`src/rtl/uart_pkg.sv`:
```
// Shared definitions for the 8N1 UART receiver: FSM encoding, frame width, baud helper.
package uart_pkg;

  localparam int unsigned DATA_BITS = 8;
  localparam int unsigned BIT_IDX_W = $clog2(DATA_BITS);

  typedef enum logic [2:0] {
    StIdle,
    StStart,
    StData,
    StStop,
    StCleanup
  } uart_state_e;

  // Integer division: any fractional part of the bit period is dropped.
  function automatic int unsigned clks_per_bit(input int unsigned clk_freq,
                                               input int unsigned baud_rate);
    return clk_freq / baud_rate;
  endfunction

endpackage

```
`src/rtl/uart_sync_2ff.sv`:
```
// Two-flop synchronizer for the asynchronous RX line; resets to the idle level (1).
module uart_sync_2ff (
  input  logic clk,
  input  logic rst,
  input  logic d,
  output logic q
);

  logic meta_q;

  always_ff @(posedge clk or posedge rst) begin
    if (rst) begin
      meta_q <= 1'b1;
      q      <= 1'b1;
    end else begin
      meta_q <= d;
      q      <= meta_q;
    end
  end

endmodule

```
`src/rtl/uart_receiver.sv`:
```
// 8N1 UART receiver with centre-of-bit sampling and a one-cycle data_valid strobe.
// Define UART_RX_MAJORITY_EN to take each sample as a 2-of-3 vote around the bit centre.
module uart_receiver
  import uart_pkg::*;
#(
  parameter int unsigned CLK_FREQ  = 50_000_000,
  parameter int unsigned BAUD_RATE = 115200
) (
  input  logic                 sys_clk,
  input  logic                 rst,
  input  logic                 serial_data_in,
  output logic [DATA_BITS-1:0] parallel_data_out,
  output logic                 busy,
  output logic                 data_valid
);

  localparam int unsigned CLKS_PER_BIT = clks_per_bit(CLK_FREQ, BAUD_RATE);
  localparam int unsigned CNT_W        = (CLKS_PER_BIT > 1) ? $clog2(CLKS_PER_BIT) : 1;
`ifdef UART_RX_MAJORITY_EN
  localparam int unsigned SAMPLE_DELAY = 1;
`else
  localparam int unsigned SAMPLE_DELAY = 0;
`endif
  // The majority decision lands one clock after the centre; only the start wait absorbs it.
  localparam logic [CNT_W-1:0] START_LAST = CNT_W'(CLKS_PER_BIT / 2 - 1 + SAMPLE_DELAY);
  localparam logic [CNT_W-1:0] BIT_LAST   = CNT_W'(CLKS_PER_BIT - 1);
  localparam logic [BIT_IDX_W-1:0] IDX_LAST = BIT_IDX_W'(DATA_BITS - 1);

  uart_state_e state_q, state_d;
  logic [CNT_W-1:0]     cnt_q, cnt_d;
  logic [BIT_IDX_W-1:0] bit_idx_q, bit_idx_d;
  logic [DATA_BITS-1:0] shift_q, shift_d;
  logic [DATA_BITS-1:0] data_q, data_d;
  logic                 busy_q, busy_d;
  logic                 valid_q, valid_d;
  logic                 rx_sync;
  logic                 rx_sample;
  logic [SAMPLE_DELAY:0] rx_hist_q;

  uart_sync_2ff u_sync (
    .clk (sys_clk),
    .rst (rst),
    .d   (serial_data_in),
    .q   (rx_sync)
  );

`ifdef UART_RX_MAJORITY_EN
  assign rx_sample = (rx_sync & rx_hist_q[0]) | (rx_sync & rx_hist_q[1]) |
                     (rx_hist_q[0] & rx_hist_q[1]);
`else
  assign rx_sample = rx_sync;
`endif

  always_comb begin
    state_d   = state_q;
    cnt_d     = cnt_q;
    bit_idx_d = bit_idx_q;
    shift_d   = shift_q;
    data_d    = data_q;
    busy_d    = busy_q;
    valid_d   = 1'b0;
    unique case (state_q)
      StIdle: begin
        if (rx_hist_q[0] && !rx_sync) begin
          state_d = StStart;
          cnt_d   = '0;
          busy_d  = 1'b1;
        end
      end
      StStart: begin
        if (cnt_q == START_LAST) begin
          cnt_d = '0;
          if (!rx_sample) begin
            state_d   = StData;
            bit_idx_d = '0;
          end else begin
            state_d = StIdle;
            busy_d  = 1'b0;
          end
        end else begin
          cnt_d = cnt_q + CNT_W'(1);
        end
      end
      StData: begin
        if (cnt_q == BIT_LAST) begin
          cnt_d            = '0;
          shift_d[bit_idx_q] = rx_sample;
          if (bit_idx_q == IDX_LAST) begin
            state_d = StStop;
          end else begin
            bit_idx_d = bit_idx_q + BIT_IDX_W'(1);
          end
        end else begin
          cnt_d = cnt_q + CNT_W'(1);
        end
      end
      StStop: begin
        if (cnt_q == BIT_LAST) begin
          cnt_d   = '0;
          state_d = StCleanup;
          // A low stop bit is a framing error: the byte is dropped silently.
          if (rx_sample) begin
            data_d  = shift_q;
            valid_d = 1'b1;
          end
        end else begin
          cnt_d = cnt_q + CNT_W'(1);
        end
      end
      StCleanup: begin
        busy_d  = 1'b0;
        state_d = StIdle;
      end
      default: state_d = StIdle;
    endcase
  end

  always_ff @(posedge sys_clk or posedge rst) begin
    if (rst) begin
      state_q   <= StIdle;
      cnt_q     <= '0;
      bit_idx_q <= '0;
      shift_q   <= '0;
      data_q    <= '0;
      busy_q    <= 1'b0;
      valid_q   <= 1'b0;
      rx_hist_q <= '1;
    end else begin
      state_q   <= state_d;
      cnt_q     <= cnt_d;
      bit_idx_q <= bit_idx_d;
      shift_q   <= shift_d;
      data_q    <= data_d;
      busy_q    <= busy_d;
      valid_q   <= valid_d;
`ifdef UART_RX_MAJORITY_EN
      rx_hist_q <= {rx_hist_q[0], rx_sync};
`else
      rx_hist_q <= rx_sync;
`endif
    end
  end

  assign parallel_data_out = data_q;
  assign busy              = busy_q;
  assign data_valid        = valid_q;

endmodule

```
`config.mk`:
```
export PLATFORM = asap7
export DESIGN_NAME = uart_receiver
export DESIGN_NICKNAME = d
export VERILOG_FILES = /design/src/rtl/uart_pkg.sv /design/src/rtl/uart_sync_2ff.sv /design/src/rtl/uart_receiver.sv
export SDC_FILE = /design/constraint.sdc
export NUM_CORES = 1
export LEC_CHECK = 0
export BUFFER_PORTS_ARGS = -buffer_cell BUFx4_ASAP7_75t_R
export CAP_MARGIN = 20
export CORE_MARGIN = 1.2
export CORE_UTILIZATION = 62
export CORNER = TC
export DETAILED_ROUTE_END_ITERATION = 16
export PLACE_DENSITY_LB_ADDON = 0.08
export SLEW_MARGIN = 20
export SYNTH_ARGS = -nofsm -noshare
export SYNTH_HDL_FRONTEND = slang
export SYNTH_SLANG_ARGS = --single-unit
```
`constraint.sdc`:
```
# times in ps, capacitances in fF
create_clock -name sys_clk -period 470 [get_ports sys_clk]
set_input_delay 94 -clock sys_clk [delete_from_list [all_inputs] [get_ports sys_clk]]
set_output_delay 94 -clock sys_clk [all_outputs]
set_load 1 [all_outputs]
```
-- Yosys cells after proc, flatten, opt, wreduce, memory -nomap -nowiden
Index checks and enable logic that the tools add are counted.
- bits in latches: 0
- bits in read-only memories: 0
- output and inout port bits: 10
- bits in registers: 36
- RAM bits: 0
- memories kept: 0
- logic and storage cells: 69
- reduce and logical (&&, ||, !) cells: 14
- $mul: 0
- $add $sub $neg: 2
- divide/modulo/power cells: 0
- shift-type cells: 0
- $lt $le $gt $ge: 2
- mux-type cells: 26
- bitwise gates (word level): 0
- eq/ne operators: 15
- operators with widths (kind ; number):
    3-bit 2-to-1 mux ; 9
    9-bit 2-to-1 mux ; 3
    9-bit case mux with 3 select lines ; 1
    2-bit != test, second input constant ; 7
    3-bit case mux with 4 select lines ; 1
    5-bit AND reduction ; 2
    9-bit by 1-bit adder with 9-bit output, second input constant ; 1
    9-bit by 8-bit equality test with 1-bit output, second input constant ; 1
    9-bit equality test, second input constant ; 1
    8-bit bitwise mux ; 1
    1-bit 2-to-1 mux ; 7
    3-bit by 2-bit equality test with 1-bit output, second input constant ; 2
    3-bit equality test, second input constant ; 2
    3-bit case mux with 2 select lines ; 1
    3-bit nonzero test ; 2
    3-bit by 4-bit < comparator with 1-bit output, second input constant ; 1
    2-bit AND reduction ; 2
    4-bit AND reduction ; 1
    3-bit by 1-bit adder with 3-bit output, second input constant ; 1
    1-bit demux with 3-bit select ; 1
    3-bit by 1-bit equality test with 1-bit output, second input constant ; 1
    3-bit by 1-bit greater-or-equal comparator with 1-bit output, second input constant ; 1
    3-bit zero test ; 1
    1-bit case mux with 3 select lines ; 1
    other kinds (7) ; 8

-- Depth between registers and ports, before layout
Gate-level depths: netlist (run 1).
- word-level depth: 5
- mapped depth: 7
- gate-level depth less buffers: 5

-- By module
Synthesis (run 1) repeated with hierarchy kept, for this count alone.
- cells, all modules: 194
- area total of the unflattened synthesis: 28.096 um^2
- modules (own cells, without submodules) (module ; area each (um^2) ; cells an instance ; times used):
    uart_receiver ; 27.075 ; 188 ; 1
    uart_sync_2ff ; 1.021 ; 6 ; 1

-- Worst setup path before layout (run 1)
Ideal clock, no wire load.
- path type: flip-flop to flip-flop
- from: reg cnt_q[2]
- to: reg shift_q[5]
- setup slack: 193.2 ps
- period minus slack after synthesis: 276.8 ps
- cell stages (with the launch flop): 6
- data arrival time: 252.6 ps
- buffers on the path: 0
- data required time: 445.8 ps
- cells stage by stage: DFFASRHQNx1 > INVx2 > OR4x2 > OR5x1 > OR3x1 > AOI21x1
- longest elaborated chain between the ends: 2
- RTL lines (what ; RTL line ; source):
    start, declared ; uart_receiver.sv:30 ; logic [CNT_W-1:0] cnt_q, cnt_d;
    start signal, assigned ; uart_receiver.sv:130 ; cnt_q <= cnt_d;
    9-bit equality test ; uart_receiver.sv:85 ; if (cnt_q == BIT_LAST) begin
    2-bit AND reduction (no line) ; - ;
    end signal, assigned ; uart_receiver.sv:132 ; shift_q <= shift_d;
    end, declared ; uart_receiver.sv:32 ; logic [DATA_BITS-1:0] shift_q, shift_d;
Every way passes these cells.
A chain may end at the register's enable or synchronous reset.

-- Worst setup path after layout (run 1)
- from: reg state_q[0]
- to: reg shift_q[5]
- longest elaborated chain between the ends: 2
- RTL lines (what ; RTL line ; source):
    start, declared ; uart_receiver.sv:29 ; uart_state_e state_q, state_d;
    start signal, assigned ; uart_receiver.sv:120 ; state_q <= StIdle;
    start signal, assigned ; uart_receiver.sv:129 ; state_q <= state_d;
    3-bit by 2-bit equality test with 1-bit output ; uart_receiver.sv:62 ; unique case (state_q)
    2-bit AND reduction (no line) ; - ;
Every way passes these cells.

==> metrics.txt, run 1 <==
setup violators final=0; Area contributors post-synth=DFFASRHQNx1 (47%), AND2x2 (5.5%), AOI21x1 (4.9%); vias in the first global route=~1800; max cap viols=0; cts repair resizes=0; CP Capture Type=flop; Layout area overhead=16.02%; worst-skew pair later-pin latency=53 ps; Worst R2R Start=state_q[0]$_DFFE_PP0P_; DRC viols=0; Setup crit start kind=flop; Pins Over Slew Limit=0; CP max FO=11; chip height=9.211 um; Via Count=1911; largest net degree at the start of global routing=21; IO buf count=12; final WL=447 um; Root Buffer=BUFx2; outcome=complete, no violations; Routed Antenna Nets=0; share of the synthesized area in the top cell type=between 40% and 50%; cell count after synthesis=195; postcts setup bufs=0; num rows=24; Ant. Diodes=0; full die area=about 85 um2; Pre-antenna DRT Iters=3; GPL Wtd Cong=around 0.52; GRT Residual Overflow=0; final net count=247; Synth Area per Inst=0.1475 um2; HP Class=in2reg; Max clock buf depth=2; IO Pins=13; WL/cell=1.526 um; HP Start=serial_data_in; initial core utilization=between 60% and 70%; WP data required=504 ps; register bit count reported by yosys=36; yosys warns=1; first-pass GRT wire length=794 um; sequential cell area fraction in the yosys report=47.44%; final core utilization=76.30%; Yosys cell types=38; dpl hpwl=350 um; Via density=approximately 6.5; Min-Delay Path Depth=1; VDD IR max=~1.7 mV; Main synth FF type=DFFASRHQNx1; clk_skew=4.979 ps; ys async rst share=100.0%; Max Freq=3.208 GHz; netlist area before placement=28.77 um2; Arr. time, crit path=346 ps; Detailed Route Iter0 Violations=48; setup TNS=0 ps; clock buffer count from CTS=5; cell taking the most area after synthesis=DFFASRHQNx1; core footprint=between 40 and 50 um2; Sink Count=36; Crit Path Category=reg2reg; Leakage=approximately 0.024 uW; H-tree depth=2; hold slack=44.53 ps; Critical Path Source=state_q[0]$_DFFE_PP0P_; fraction of layout cells with a size suffix above 1=approximately a quarter; Pwr Density=6048 nW/um2; CTS tree=done; hold_buf cts=0; Tightest Pin Transition=147.2 ps; Tmin final=approximately 310 ps; Tcrit/Tclk final=66.32%; reg2reg path depth=5; Die X=a little over 9 um; gr usage total=6.998%; RSZ-0062 raised after global routing=false; Fin. Hold Viols=0; Worst-path clk slew=32 ps; Slew HR=a little over half
==> area by class of cell <==
cell class                      instances  area [um2]
Inverter                               31       1.458
Multi-Input combinational cell        121       13.03
Clock buffer                            8      0.9477
Fill cell                             208       10.37
Sequential cell                        36       13.65
Timing Repair Buffer                   13       1.312
Tie cell                               36       1.575
Tap cell                               48       1.400
==> cell usage in the layout (no fill, tap or decap), types with 2 or more instances in the layout <==
cell	count
AO21x1	7
NOR2x1	3
AND2x2	18
AOI21x1	12
BUFx10	2
BUFx2	5
BUFx4	12
AND3x1	12
XNOR2x2	4
INVx1	27
AND4x1	4
AND2x4	2
DFFASRHQNx1	36
AO221x1	2
OA22x2	2
INVx2	2
OR4x1	5
AND5x1	2
OAI21x1	8
OR3x1	15
TIEHIx1	36
OR5x1	5
NAND2x1	6
OA211x2	3
==> kinds of logic (layout without fill, tap and decap cells) <==
family                 Yosys count  after routing  share of synthesized area (%)
AND/OR/NAND/NOR                 77             77                          25.95
AO/OA/AOI/OAI                   40             40                          17.13
buffers and inverters           37             52                          7.096
flip-flops                      36             36                          47.44
XOR/XNOR                         4              4                          2.230
other                            1             36                         0.1521
==> where the power goes <==
group	internal (uW)	switching, uW
logic	28.5	29.1
registers	65.6	13.7
clock network	35.6	29.4
total	130	72.1
==> synth_stat cells (2+ instances only) <==
| cell | number |
|---|---|
| AO221x1 | 2 |
| BUFx3 | 2 |
| AOI21x1 | 12 |
| INVx1 | 27 |
| AND4x1 | 4 |
| OR3x1 | 15 |
| NAND2x1 | 6 |
| AND3x1 | 12 |
| XNOR2x2 | 4 |
| AND2x2 | 18 |
| OR5x1 | 5 |
| INVx2 | 2 |
| OA22x2 | 2 |
| AND5x1 | 2 |
| AO21x1 | 7 |
| OAI21x1 | 8 |
| OR4x1 | 5 |
| OA211x2 | 3 |
| BUFx2 | 2 |
| AND2x4 | 2 |
| DFFASRHQNx1 | 36 |
| NOR2x1 | 3 |
==> worst max-delay path: stages (launching register included) <==
cell         delay [ps]
DFFASRHQNx1          98
INVx1                37
OR3x1                42
OR5x1                65
OR3x1                38
AOI21x1              13
==> per-layer routing <==
metal	share of wire (%)	global-route usage [%]	vias up	wire (um)
M1	-	-	738	-
M2	37	14.88	1064	164
M3	53	14.80	99	238
M4	7.8	2.031	10	35
M5	1.8	2.160	0	8
M6	0	0	0	0
M7	0	0	-	0
==> state kept, by name, indices dropped and copies added, names as in the netlist <==
| name | count |
|---|---|
| parallel_data_out | 8 |
| bit_idx_q | 3 |
| rx_hist_q | 1 |
| u_sync.q | 1 |
| cnt_q | 9 |
| shift_q | 8 |
| busy | 1 |
| state_q | 3 |
| data_valid | 1 |
| u_sync.meta_q | 1 |
==> path summary, 6_finish.rpt <==
| check | slack, ps | to |
|---|---|---|
| min reg2reg | 47 | u_sync.q$_DFF_PP1_ |
| max in group asynchronous | 294 | shift_q[5]$_DFFE_PP0P_ |
| max | 158 | shift_q[5]$_DFFE_PP0P_ |
| min | 45 | u_sync.meta_q$_DFF_PP1_ |
| max reg2reg | 158 | shift_q[5]$_DFFE_PP0P_ |
| min in group asynchronous | 75 | cnt_q[8]$_DFFE_PP0P_ |
==> stage by stage <==
step | total power (uW) | worst slack [ps] | std cells | area [um2]
floorplan | 131.3 | 193.2 | 230 | 30.30
finish | 201.9 | 158.3 | 293 | 33.37
CTS | 201.7 | 161.7 | 293 | 33.37
global route | 209.3 | 148.1 | 293 | 33.37
detailed placement | 137.9 | 165.3 | 285 | 32.43
global placement | 136.5 | 173.7 | 285 | 32.43
No activity file was read; power rests on OpenSTA's default activity.
==> inputs of run 2 (changes only) <==
--- a/config.mk
+++ b/config.mk
@@ -8,7 +8,7 @@
 export BUFFER_PORTS_ARGS = -buffer_cell BUFx4_ASAP7_75t_R
 export CAP_MARGIN = 20
 export CORE_MARGIN = 1.2
-export CORE_UTILIZATION = 62
+export CORE_UTILIZATION = 60
 export CORNER = TC
 export DETAILED_ROUTE_END_ITERATION = 16
 export PLACE_DENSITY_LB_ADDON = 0.08
==> constraint.sdc (replaced) <==
# times in ps, capacitances in fF
create_clock -name sys_clk -period 300 [get_ports sys_clk]
set_input_delay 60 -clock sys_clk [delete_from_list [all_inputs] [get_ports sys_clk]]
set_output_delay 60 -clock sys_clk [all_outputs]
set_load 1 [all_outputs]
==> run 2 against run 1 <==
Compared with the run above:
- global-route usage hardly changed
- maximum frequency increased by 12%
- setup slack lost 140 ps
- total power up 49%
- count of clock-buffer cells in the layout unchanged
- clock power grew 20%
- sequential power up 45%
- sequential cell count did not move
- worst hold slack got worse by 32 ps
- routed wire length up 4.5%
- largest cell class unchanged
- highest routed layer unchanged
==> metrics.txt, run 2 (synthesized netlist as in run 1, its figures left out) <==
M2 wire length=around 180 um; final WL=about 470 um; final std cell area, no fill=~34 um2; DRC viols=0; cts repair resizes=0; Pins Over Slew Limit=0; VDD IR max=2.010 mV; WL/cell=1.521 um; max cap viols=0; Slew HR=71.85%; DR WL M4=35 um; final non-filler cell total=slightly above 300; Arr. time, crit path=about 310 ps; Layout fillers=255; clk_skew=~4.4 ps; Via Count=1956; core footprint=46.29 um2; Worst-path clk slew=a little over 30 ps; first-pass GRT wire length=799 um; worst-skew pair later-pin latency=between 50 and 60 ps; H-tree depth=2; CP Capture Type=flop; IO buf count=12; Fin. Hold Viols=0; Tmin final=278.2 ps; outcome=complete, no violations; Sink Count=36; GRT Residual Overflow=0; hold_buf cts=0; Leakage=0.02575 uW; full die area=86.94 um2; initial core utilization=slightly above 60%; Via density=6.371; Routed Antenna Nets=0; max reg flops=9; most frequent cells in the layout=DFFASRHQNx1 (36), TIEHIx1 (36), INVx1 (27), AND2x2 (18), OR3x1 (15); Die X=approximately 9.3 um; CP max FO=7; setup violators final=0; postcts setup bufs=0; Max clock buf depth=2; num rows=25; Crit Path Category=reg2reg; FF-to-FF setup slack=22 ps; setup TNS=0 ps; GPL Wtd Cong=0.5337; RSZ-0062 raised after global routing=false; dpl hpwl=approximately 370 um; Detailed Route Iter0 Violations=36; gr usage total=7.047%; largest net degree at the start of global routing=21; fraction of layout cells with a size suffix above 1=28.79%; Pwr Density=8792 nW/um2; Layout area overhead=18.96%; placed inst area=33.53 um2; clock buffer count from CTS=5; Max Freq=around 3.6 GHz; Setup crit start kind=flop; CTS tree=done; vias in the first global route=1822; placed cells=299; Highest Signal Layer=M5; Pre-antenna DRT Iters=4; M3 Routed Length=about 250 um; HP Class=in2reg; IO Pins=13; final net count=~260; Root Buffer=BUFx2; Ant. Diodes=0; Tcrit/Tclk final=92.74%; Biggest register=cnt_q; chip height=9.324 um; Tightest Pin Transition=90.08 ps; WP data required=334 ps
-- run 2: worst max-delay path, cell delays in order, from the launching register on --
cell	delay, ps
DFFASRHQNx1	85
OR3x2	54
OR5x1	70
OR3x1	38
AOI21x1	13
-- run 2: cell type report --
| class | count | area (um2) | area share, % |
|---|---|---|---|
| multi-input cells | 121 | 13.03 | 38.09 |
| clock buffers | 8 | 0.6853 | 2.003 |
| flip-flops and latches | 36 | 13.65 | 39.88 |
| inverters | 31 | 1.458 | 4.261 |
| repair buffers | 25 | 2.362 | 6.902 |
| tie cells | 36 | 1.575 | 4.602 |
| well taps | 50 | 1.458 | 4.261 |
-- run 2: final timing paths --
check                                              from                        to  cells after the start
worst max-delay path               cnt_q[0]$_DFFE_PP0P_    shift_q[3]$_DFFE_PP0P_                      4
worst min-delay path                     serial_data_in   u_sync.meta_q$_DFF_PP1_                      1
worst max register to register     cnt_q[0]$_DFFE_PP0P_    shift_q[3]$_DFFE_PP0P_                      4
worst min register to register  u_sync.meta_q$_DFF_PP1_        u_sync.q$_DFF_PP1_                      1
max in group asynchronous                           rst  bit_idx_q[2]$_DFFE_PP0P_                      3
min in group asynchronous                           rst      cnt_q[1]$_DFFE_PP0P_                      2
-- run 2: routing by layer --
layer  track usage (%)  vias up
M7                   0        -
M6                   0        0
M5               1.456        0
M4               2.331       13
M3               15.39       98
M2               14.96     1083
M1                   -      762
-- run 2: metrics by stage --
step	util, %	total power (uW)	setup slack [ps]	hold slack, ps
5_1_grt	73.92	312.6	15.41	7.383
2_1_floorplan	-	205.6	23.21	46.63
3_5_place_dp	72.44	225.3	24.25	47.01
4_1_cts	73.92	302.2	22.21	11.03
3_3_place_gp	72.44	224.9	26.78	46.65
6_report	73.92	300.8	21.78	12.27
-- run 2: power by group --
part           internal [uW]  switching [uW]  total [uW]
clock                   34.6            43.7        78.2
sequential               103            12.1         115
combinational           52.5            55.2         108
total                    190             111         301
